==> config.mk <==
export PLATFORM = ihp-sg13g2
export DESIGN_NAME = dm_cache_ctrl
export DESIGN_NICKNAME = d
export VERILOG_FILES = /design/src/rtl/dm_cache_ctrl.sv
export SDC_FILE = /design/constraint.sdc
export NUM_CORES = 1
export LEC_CHECK = 0
export ABC_AREA = 1
export BUFFER_PORTS_ARGS = -buffer_cell sg13g2_buf_2
export CORE_MARGIN = 24
export CORE_UTILIZATION = 47
export CTS_CLUSTER_DIAMETER = 40
export DETAILED_ROUTE_END_ITERATION = 8
export PLACE_DENSITY = 0.83
export SLEW_MARGIN = 20
export SYNTH_ARGS = -nofsm -noshare
export SYNTH_HDL_FRONTEND = slang
export SYNTH_SLANG_ARGS = --single-unit
==> constraint.sdc <==
create_clock -name clk_i -period 1.24 [get_ports clk_i]
set_clock_uncertainty 0.15 [all_clocks]
set_input_delay 0.062 -clock clk_i [delete_from_list [all_inputs] [get_ports clk_i]]
set_output_delay 0.062 -clock clk_i [all_outputs]
set_load 0.05 [all_outputs]
==> src/rtl/dm_cache_ctrl.sv <==
// Controller for a 1024-line direct-mapped write-back cache with 128-bit lines.
// It handles hit/miss, victim write-back and line fill against single-port tag/data arrays.
module dm_cache_ctrl (
  input  logic         clk_i,
  input  logic         rst_i,
  input  logic         cpu_req_valid_i,
  input  logic         cpu_req_rw_i,
  input  logic [31:0]  cpu_req_addr_i,
  input  logic [31:0]  cpu_req_data_i,
  output logic         cpu_res_ready_o,
  output logic [31:0]  cpu_res_data_o,
  output logic         mem_req_valid_o,
  output logic         mem_req_rw_o,
  output logic [31:0]  mem_req_addr_o,
  output logic [127:0] mem_req_data_o,
  input  logic         mem_data_ready_i,
  input  logic [127:0] mem_data_i,
  output logic [10:0]  tag_req_o,
  output logic [19:0]  tag_write_o,
  input  logic [19:0]  tag_read_i,
  output logic [10:0]  data_req_o,
  output logic [127:0] data_write_o,
  input  logic [127:0] data_read_i
);

  typedef enum logic [1:0] {StIdle, StCompare, StWriteBack, StAllocate} state_e;

  state_e         state_q, state_d;
  logic           req_rw_q;
  logic [31:2]    req_addr_q;
  logic [31:0]    req_data_q;
  logic [17:0]    victim_tag_q;
  logic [127:0]   victim_line_q;
  logic [31:0]    res_data_q, res_data_d;

  logic [17:0]    req_tag;
  logic [9:0]     req_index;
  logic [1:0]     req_word;
  logic           hit;
  logic           accept;
  logic           cap_victim;
  logic           tag_we, data_we;
  logic [9:0]     arr_index;
  logic [31:0]    read_word;
  logic [127:0]   merged_line;
  logic           unused_addr_bits;

  // Byte offset is ignored: all accesses are whole words.
  assign unused_addr_bits = ^cpu_req_addr_i[1:0];

  assign req_tag   = req_addr_q[31:14];
  assign req_index = req_addr_q[13:4];
  assign req_word  = req_addr_q[3:2];
  assign hit       = tag_read_i[19] && (tag_read_i[17:0] == req_tag);
  assign accept    = (state_q == StIdle) && cpu_req_valid_i;
  assign read_word = data_read_i[{req_word, 5'b0} +: 32];

  always_comb begin
    merged_line = data_read_i;
    merged_line[{req_word, 5'b0} +: 32] = req_data_q;
  end

  always_comb begin
    state_d         = state_q;
    res_data_d      = res_data_q;
    cpu_res_ready_o = 1'b0;
    mem_req_valid_o = 1'b0;
    mem_req_rw_o    = 1'b0;
    mem_req_addr_o  = 32'h0;
    mem_req_data_o  = 128'h0;
    tag_we          = 1'b0;
    data_we         = 1'b0;
    tag_write_o     = 20'h0;
    data_write_o    = 128'h0;
    cap_victim      = 1'b0;
    arr_index       = (state_q == StIdle) ? 10'd0 : req_index;

    unique case (state_q)
      StIdle: begin
        if (cpu_req_valid_i) state_d = StCompare;
      end
      StCompare: begin
        if (hit) begin
          cpu_res_ready_o = 1'b1;
          state_d         = StIdle;
          if (req_rw_q) begin
            data_we      = 1'b1;
            data_write_o = merged_line;
            tag_we       = 1'b1;
            tag_write_o  = {2'b11, req_tag};
          end else begin
            res_data_d = read_word;
          end
        end else begin
          cap_victim = 1'b1;
          state_d    = (tag_read_i[19] && tag_read_i[18]) ? StWriteBack : StAllocate;
        end
      end
      StWriteBack: begin
        mem_req_valid_o = 1'b1;
        mem_req_rw_o    = 1'b1;
        mem_req_addr_o  = {victim_tag_q, req_index, 4'h0};
        mem_req_data_o  = victim_line_q;
        if (mem_data_ready_i) state_d = StAllocate;
      end
      StAllocate: begin
        mem_req_valid_o = 1'b1;
        mem_req_addr_o  = {req_tag, req_index, 4'h0};
        if (mem_data_ready_i) begin
          data_we      = 1'b1;
          data_write_o = mem_data_i;
          tag_we       = 1'b1;
          tag_write_o  = {2'b10, req_tag};
          // Return to compare: the refilled line now hits, and writes mark it dirty there.
          state_d      = StCompare;
        end
      end
      default: state_d = StIdle;
    endcase
  end

  assign cpu_res_data_o = res_data_d;
  // A reset landing mid-transaction must not disturb the arrays.
  assign tag_req_o      = {arr_index, tag_we && !rst_i};
  assign data_req_o     = {arr_index, data_we && !rst_i};

  always_ff @(posedge clk_i) begin
    if (rst_i) begin
      state_q       <= StIdle;
      req_rw_q      <= 1'b0;
      req_addr_q    <= '0;
      req_data_q    <= 32'h0;
      victim_tag_q  <= 18'h0;
      victim_line_q <= 128'h0;
      res_data_q    <= 32'h0;
    end else begin
      state_q    <= state_d;
      res_data_q <= res_data_d;
      if (accept) begin
        req_rw_q   <= cpu_req_rw_i;
        req_addr_q <= cpu_req_addr_i[31:2];
        req_data_q <= cpu_req_data_i;
      end
      if (cap_victim) begin
        victim_tag_q  <= tag_read_i[17:0];
        victim_line_q <= data_read_i;
      end
    end
  end

endmodule

## Word-level counts from Yosys, hierarchy flattened

Index checks and enable logic that the tools add are counted.

- $add $sub $neg: 1
- Equality and inequality tests: 7
- Shift operators: 3
- Muxes and demuxes: 31
- Reduce and logical (&&, ||, !) cells: 8

Operator list:

| kind | number |
|---|---|
| 128-bit two-way mux | 4 |
| 128-bit one-hot mux with 2 select lines | 1 |
| 128-bit bitwise mux | 1 |
| 32-bit by 9-bit variable shift with 128-bit output (first input constant) | 1 |
| 128-bit by 8-bit indexed part select with 32-bit output | 1 |
| 32-bit by 9-bit indexed part select with 128-bit output | 1 |
| 32-bit two-way mux | 3 |
| 32-bit one-hot mux with 2 select lines | 1 |
| 20-bit two-way mux | 3 |
| 20-bit one-hot mux with 2 select lines | 1 |
| 18-bit equality test | 1 |
| 1-bit two-way mux | 10 |
| 10-bit two-way mux | 1 |
| 7-bit negation with 9-bit output | 1 |
| 2-bit two-way mux | 4 |
| 2-bit one-hot mux with 4 select lines | 1 |
| 2-bit inequality test (second input constant) | 3 |
| 2-bit equality test (second input constant) | 2 |
| 1-bit logical AND | 4 |
| 3-bit AND reduction | 1 |
| 2-bit by 1-bit equality test with 1-bit output (second input constant) | 1 |
| 2-bit logical NOT | 1 |
| 1-bit one-hot mux with 2 select lines | 1 |
| 2-bit OR reduction | 1 |
| 1-bit logical NOT | 1 |

- Register bits after elaboration: 243
- Output and inout bits: 365
- Logic and storage cells: 57

## Logic depth before layout (Yosys ltp)

Gate-level depths: netlist of run 1.

- Depth after elaboration: 6
- Depth in mapped cells: 15
- Gate-level depth less buffers: 12

## Worst setup path after synthesis of run 1

OpenSTA, ideal clock, no wires.

- Path type: register -> output
- Start point: register state_q[1]
- End point: output tag_req_o[0]
- Arrival: 1.685 ns
- Slack: -0.657 ns
- Cell stages (with the launch flop): 11
- Cells stage by stage: dfrbpq_1 buf_2 nor2_1 inv_1 nor3_2 buf_8 nand2_2 buf_8 buf_4 a21oi_1 buf_1

- Longest elaborated chain between the ends: 3
- Elaborated cells between the ends (all ways): 4
- Those cells by class: eq/ne: 2; mux: 1; reduce/logical: 1

RTL lines:

| element | line | RTL |
|---|---|---|
| from (decl) | 28 | `state_e state_q, state_d;` |
| from (signal assigned) | 129 | `state_q <= StIdle;` |
| from (signal assigned) | 137 | `state_q <= state_d;` |
| 2-bit equality test or 2-bit by 1-bit equality test with 1-bit output (tied branches) | - |  |
| 1-bit one-hot mux with 2 select lines (*) | - |  |
| 1-bit logical AND (*) | - |  |
| to (decl) | 18 | `output logic [10:0] tag_req_o,` |

Mark *: on every way between the ends. The rest lies on a longest branch, timed or not.

## Final worst setup path of run 1

- Start point: register req_addr_q[27] (netlist bit)
- End point: output data_write_o[86]

- Longest elaborated chain between the ends: 4

RTL lines:

| element | line | RTL |
|---|---|---|
| from (decl) | 30 | `logic [31:2] req_addr_q;` |
| from (signal assigned) | 141 | `req_addr_q <= cpu_req_addr_i[31:2];` |
| 18-bit equality test | 54 | `assign hit = tag_read_i[19] && (tag_read_i[17:0] == req_tag);` |
| 1-bit logical AND | 54 |  |
| 128-bit two-way mux | 83 | `if (hit) begin` |
| 128-bit one-hot mux with 2 select lines | 78 | `unique case (state_q)` |
| to (decl) | 22 | `output logic [127:0] data_write_o,` |

Every way passes these cells.

==> out/metrics.cfg, run 1 <==
[route]
vias=27100
antenna_left=0
drt-total-wl_microns=167000
wire_per_inst_microns=43.3
first_pass_iters=6
drcViolationCount=0
vias_per_cell=7.02
drt_iter0_drc=3977

[timing]
fmax_mhz=417
worst_slack_ns=-1.16
relSlewSlack_pct=87.9
drv_fanout=0
min_period_ns=2.40
slew_violations=0
hold_viol=0
setup_violations=596
tightest_slew_ns=0.302
rsz0062_at_grt=true
period_share_pct=193

[grt]
grt_max_degree=10
antenna_found_initial=0
grt_overflow=0
globalRouteTotalUtil_pct=20.3
grt_pass1_vias=23600
grt_first_pass_wirelength_microns=203000

[die]
core_sq_um=61400
dieArea_sq_um=89100
die_w_microns=298
n_tap_cell=0
start_util_pct=48.0
fp-row-count=65
die_h_microns=298
io-pin-count=710

[placement]
gp_congestion=0.652
port_buffers=703
dpl.cell_count=3458
dp_worst_setup_slack_ns=-0.558
dp_hpwl_microns=91100

[synthesis]
ys_ff_latch=243
yosys_warnings=1
postSynthAreaPerCell_sq_um=13.0
netlist_instances=2273
synth_common_cells=nor2_1 (389), nand2_1 (350), o21ai_1 (308)
synth_area_sq_um=29500
synth_top_area_cell=dfrbpq_1
synth_seq_area_share_pct=40.4
yosysMostFrequentCell=nor2_1
netlist.area_leader.share_pct=40.4
synth.distinct_cells=30
synth_ff_type=dfrbpq_1
synthTopCellsByArea=dfrbpq_1 (40%), nor2_1 (9.6%), o21ai_1 (9.5%)

[power]
p_leak_nw=1290
finalPower_w=0.0334
ir_drop_mv=26.1
p_per_area_nw_per_um2=635

[status]
status=complete, but fails checks
violations=setup timing

[clocking]
clockBufferDepth=3
cts.sinks=243
clk_latency_ns=0.35
numCtsBuffers=63
htreeDepth=3
cts.reportedPaths.clkPinSlew_ns=0.03
cts_tree=done
root_buffer=buf_8

[cells_and_area]
finalNonFillerCells=3856
syn2layout_area_growth_pct=78.2
drive_above_1_share_pct=39.1
finalNetCount=4158
final_util_pct=85.5
n_antenna_cell=0

[setup_path]
cp_data_required_time_ns=1.03
crit_fanout=8
cp-start-kind=register
worst_setup_path_end_kind=primary output
worstSetupPathType=reg2out
cp.arrival_ns=2.19

[hold_path]
hold_class=in2reg

[run]
drv_cap=0

-- area by class of cell --
cell class	instances	area, sq um
Clock buffer	74	3100
Clock inverter	34	265
Fill cell	1583	8900
Inverter	195	1320
Multi-Input combinational cell	1628	15300
Sequential cell	243	11900
Tie cell	247	1790
Timing Repair Buffer	1435	18900
-- layout by cell type, fill, tap and decap left out, types with 24 or more instances in the layout --
cell / n
a21oi_1: 132
a221oi_1: 32
buf_1: 264
buf_16: 117
buf_2: 597
buf_4: 181
buf_8: 137
dfrbpq_1: 234
dlygate4sd3_1: 213
inv_1: 152
inv_2: 30
inv_4: 45
nand2_1: 297
nand2_2: 74
nand3_1: 40
nor2_1: 300
nor2_2: 95
nor2b_1: 24
nor2b_2: 140
nor3_1: 92
nor3_2: 58
o21ai_1: 308
tiehi: 243
-- state kept, by name, summed over array words and instances, names as in the netlist --
| name | count |
|---|---|
| state_q | 2 |
| res_data_q | 32 |
| victim_tag_q | 18 |
| victim_line_q | 128 |
| req_addr_q | 30 |
| req_rw_q | 1 |
| req_data_q | 32 |
-- worst paths after layout --
kind                                         from                end  slack (ns)  cells after the start
worst max-delay path               req_addr_q[27]   data_write_o[86]       -1.16                     11
worst min register to register  victim_line_q[95]  victim_line_q[95]        0.16                      2
worst max register to register     req_addr_q[27]     res_data_q[27]       -0.96                     16
worst min-delay path              data_read_i[93]     res_data_q[29]        0.06                      5
-- routing by layer --
layer   vias up  routed length, microns  global-route usage (%)
Metal5        -                    1830                  0.0847
Metal1    10400                       -                       -
Metal3     3913                   62400                    28.4
Metal2    12500                   65900                    49.6
Metal4      295                   36900                    6.09
-- cells by family (layout without fill, tap and decap cells) --
logic type | Yosys count | count (layout) | synth area share, %
xor+xnor | 7 | 7 | 0.345
flops | 243 | 243 | 40.4
compound gates | 492 | 492 | 15.7
simple gates | 1129 | 1129 | 30.6
other cells | 2 | 247 | 0.0492
buf+inv | 400 | 1738 | 12.9
-- per-stage QoR --
stage          cell area [sq um]  hold WS [ns]  TNS (ns)
6_report                   52500        0.0593   -395.32
5_1_grt                    52500        0.0314   -445.79
4_1_cts                    50300      -0.00290   -310.16
3_5_place_dp               40800         0.118   -160.54
3_3_place_gp               40800         0.110   -136.27
2_1_floorplan              32400        0.0296    -63.18
-- critical path, cell delays in order, from the launching register on --
cell      delay [ns]
dfrbpq_2        0.19
xnor2_1         0.19
nand3_1         0.23
nor2_2          0.12
nand2_2         0.11
nor3_2          0.20
nand2_2         0.09
buf_4           0.11
buf_8           0.10
buf_4           0.12
o21ai_1         0.18
buf_4           0.19
-- repair_timing --
item,in CTS,in global routing
hold buffers,213,0
gates cloned,0,0
setup buffers,52,47
pin swaps,46,66
hold endpoints to repair,222,0
gates resized for setup,329,263
setup endpoints to repair,580,604
-- where the power goes --
| group | internal, W | switching (W) |
|---|---|---|
| clock network | 0.00807 | 0.00384 |
| registers | 0.0119 | 0.000494 |
| logic | 0.00380 | 0.00527 |
| total | 0.0238 | 0.00960 |
Note: power is estimated with default switching activity, not from simulation.
==> run 2: changes to the inputs <==
--- a/config.mk
+++ b/config.mk
@@ -10,6 +10,6 @@
 export CORE_MARGIN = 24
-export CORE_UTILIZATION = 47
+export CORE_UTILIZATION = 52
 export CTS_CLUSTER_DIAMETER = 40
 export DETAILED_ROUTE_END_ITERATION = 8
-export PLACE_DENSITY = 0.83
+export PLACE_DENSITY = 0.87
 export SLEW_MARGIN = 20
@@ -18 +18,2 @@
 export SYNTH_SLANG_ARGS = --single-unit
+export TNS_END_PERCENT = 20
==> constraint.sdc (replaced) <==
create_clock -name clk_i -period 2.3 [get_ports clk_i]
set_clock_uncertainty 0.15 [all_clocks]
set_input_delay 0 -clock clk_i [delete_from_list [all_inputs] [get_ports clk_i]]
set_output_delay 0 -clock clk_i [all_outputs]
set_load 0.05 [all_outputs]
==> out/metrics.cfg, run 2 (synthesized netlist as in run 1, its figures left out) <==
[setup_path]
startpoint=req_addr_q[19]  ; was req_addr_q[27]
cp-start-kind=register  ; unchanged
r2r_end=state_q[0]  ; was res_data_q[27]
max_stage_delay_ns=0.22  ; was 0.23 ns
worstSetupPathType=reg2out  ; unchanged
crit_fanout=7  ; was 8
cp_slowest_cell=dfrbpq_1  ; was nand3_1
worst_setup_path_end_kind=primary output  ; unchanged
r2r-start=state_q[0]  ; was req_addr_q[27]
cp_num_buf_inv=6  ; was 4
endpoint=data_write_o[94]  ; was data_write_o[86]
r2r_slack_ns=0.05  ; was -0.96 ns
crit_top_cell=nand2_2  ; was buf_4
cp.arrival_ns=2.13  ; was 2.19 ns
worstPathCellList=inv_2 > nand2_2 > nand2_1 > nor2_2 > nand2_2 > inv_1 > nand2_1 > nor3_2 > nand2_2 > buf_4 > buf_2 > buf_2 > o21ai_1 > buf_4  ; was xnor2_1 > nand3_1 > nor2_2 > nand2_2 > nor3_2 > nand2_2 > buf_4 > buf_8 > buf_4 > o21ai_1 > buf_4
cp_top_family=buffers and inverters  ; was simple AND/OR/NAND/NOR gates
r2r_cells=9  ; was 16
path_depth=14  ; was 11
cp_data_required_time_ns=2.15  ; was 1.03 ns

[power]
seqPwrFrac_pct=40.4  ; was 37.2%
switchingPower_w=0.00440  ; was 0.00960 W
internal-power_w=0.0120  ; was 0.0238 W
switching_share_pct=26.8  ; was 28.7%
p_leak_nw=1180  ; was 1290 nW
comb_power_share_pct=21.7  ; was 27.1%
finalPower_w=0.0164  ; was 0.0334 W
ir_drop_mv=11.5  ; was 26.1 mV
pwr-share-clk_pct=37.9  ; was 35.7%
p_per_area_nw_per_um2=370  ; was 635 nW/um^2

[die]
die_w_microns=286  ; was 298 microns
dieArea_sq_um=81900  ; was 89100 sq um
start_util_pct=52.8  ; was 48.0%
io-pin-count=710  ; unchanged
n_tap_cell=0  ; unchanged
fp-row-count=62  ; was 65
die_h_microns=286  ; was 298 microns
core_sq_um=55800  ; was 61400 sq um

[timing]
setup_violations=0  ; was 596
period_share_pct=99.0
worst_slack_ns=0.0226  ; was -1.16 ns
rsz0062_at_grt=true  ; unchanged
tightest_slew_ns=0.547  ; was 0.302 ns
fmax_mhz=439
min_period_ns=2.28
relSlewSlack_pct=78.2  ; was 87.9%
hold_viol=0  ; unchanged
slew_violations=0  ; unchanged
drv_fanout=0  ; unchanged

[hold_path]
hold_class=in2reg  ; unchanged

[route]
first_pass_iters=5  ; was 6
drcViolationCount=0  ; unchanged
drt_iter0_drc=3241  ; was 3977
antenna_left=0  ; unchanged
metal2Wirelength_microns=56500  ; was 65900 microns
dr_wl_metal3_microns=53800  ; was 62400 microns
wire_per_inst_microns=37.4  ; was 43.3 microns
drt-total-wl_microns=136000  ; was 167000 microns
wl_metal4_microns=24100  ; was 36900 microns
vias_per_cell=6.48  ; was 7.02
vias=23500  ; was 27100

[clocking]
cts_tree=done  ; unchanged
cts.reportedPaths.clkPinSlew_ns=0.03  ; about the same
cts.sinks=243  ; unchanged
numCtsBuffers=60  ; was 63
htreeDepth=3  ; unchanged
root_buffer=buf_8  ; unchanged
clk_latency_ns=0.34  ; was 0.35 ns
clockBufferDepth=3  ; unchanged

[status]
status=finished clean  ; was complete, but fails checks

[cells_and_area]
reg_top3=victim_line_q: 128 flops, req_data_q: 32 flops, res_data_q: 32 flops  ; unchanged
n_antenna_cell=0  ; unchanged
layout_common_cells=buf_2 (727), nor2_1 (386), nand2_1 (347)  ; was buf_2 (597), o21ai_1 (308), nor2_1 (300)
fill_cells=2009  ; was 1583
final_util_pct=79.4  ; was 85.5%
largest_register_ff_count=128  ; unchanged
top_register=victim_line_q  ; unchanged
syn2layout_area_growth_pct=50.3  ; was 78.2%
drive_above_1_share_pct=25.3  ; was 39.1%
finalNetCount=3935  ; was 4158
final_common_cell=buf_2  ; unchanged
finalNonFillerCells=3631  ; was 3856

[placement]
dpl.cell_count=3302  ; was 3458
dp_worst_setup_slack_ns=0.335  ; was -0.558 ns
port_buffers=703  ; unchanged
dp_hpwl_microns=94000  ; was 91100 microns
gp_congestion=0.645  ; was 0.652

[grt]
grt_pass1_vias=21700  ; was 23600
globalRouteTotalUtil_pct=20.4  ; was 20.3%
grt_first_pass_wirelength_microns=185000  ; was 203000 microns
grt_overflow=0  ; unchanged
grt_max_degree=9  ; was 10
antenna_found_initial=0  ; unchanged

[run]
drv_cap=0  ; unchanged

[run 2: how the worst min path moves through the flow]
| stage | from | to | depth (start not counted) |
|---|---|---|---|
| after CTS | cpu_req_data_i[10] | req_data_q[10] | 4 |
| after floorplan | data_read_i[0] | victim_line_q[0] | 2 |
| final | tag_read_i[13] | victim_tag_q[13] | 4 |
| after global routing | cpu_req_addr_i[6] | req_addr_q[6] | 4 |
| after detailed placement | data_read_i[35] | victim_line_q[35] | 3 |
| after global placement | tag_read_i[16] | victim_tag_q[16] | 3 |
[run 2: power groups by stage]
| stage | combinational, W | sequential (W) | clock (W) |
|---|---|---|---|
| after floorplan | 0.00202 | 0.00657 | 0 |
| final | 0.00356 | 0.00663 | 0.00623 |
| after CTS | 0.00328 | 0.00660 | 0.00612 |
| after detailed placement | 0.00299 | 0.00664 | 0 |
| after global routing | 0.00373 | 0.00666 | 0.00639 |
| after global placement | 0.00290 | 0.00662 | 0 |
[run 2: per-layer routing]
metal	vias to the layer above	GRT usage, %	share of wire [%]
Metal1	9916	-	-
Metal4	171	7.61	18
Metal5	-	0.244	0.99
Metal3	2534	28.7	40
Metal2	10900	47.8	42
[run 2: worst reg2reg max path: cells and delay by family (launching register included)]
family                 cells  stage delay, ns
buffers and inverters      4            1.28
and+or+nand+nor            4            0.36
DFF                        1            0.23
AOI/OAI and AO/OA          1            0.09
[run 2: layout make-up]
class | count | area [sq um] | area share [%]
inverter | 195 | 1120 | 2.53
sequential | 243 | 11900 | 26.9
clock inverter | 27 | 207 | 0.467
clock buffer | 76 | 3120 | 7.04
timing repair buffer | 1215 | 12400 | 27.9
multi-input combinational | 1628 | 13800 | 31.1
tie | 247 | 1790 | 4.04
[run 2: through the flow]
stage	hold slack, ns	TNS (ns)	instance area [sq um]
finish	0.101	0	44300
global route	0.0733	-1.68	44300
CTS	0.0583	0	44100
detailed placement	0.0512	0	37200
global placement	0.0496	0	37200
floorplan	-0.0324	0	31300
[run 2: repair_timing]
item / in CTS / in global routing
endpoints found under the hold margin: 243 / 0
gates resized for setup: 0 / 53
setup endpoints to repair: 0 / 174
setup buffers: 0 / 5
hold buffers: 221 / 0
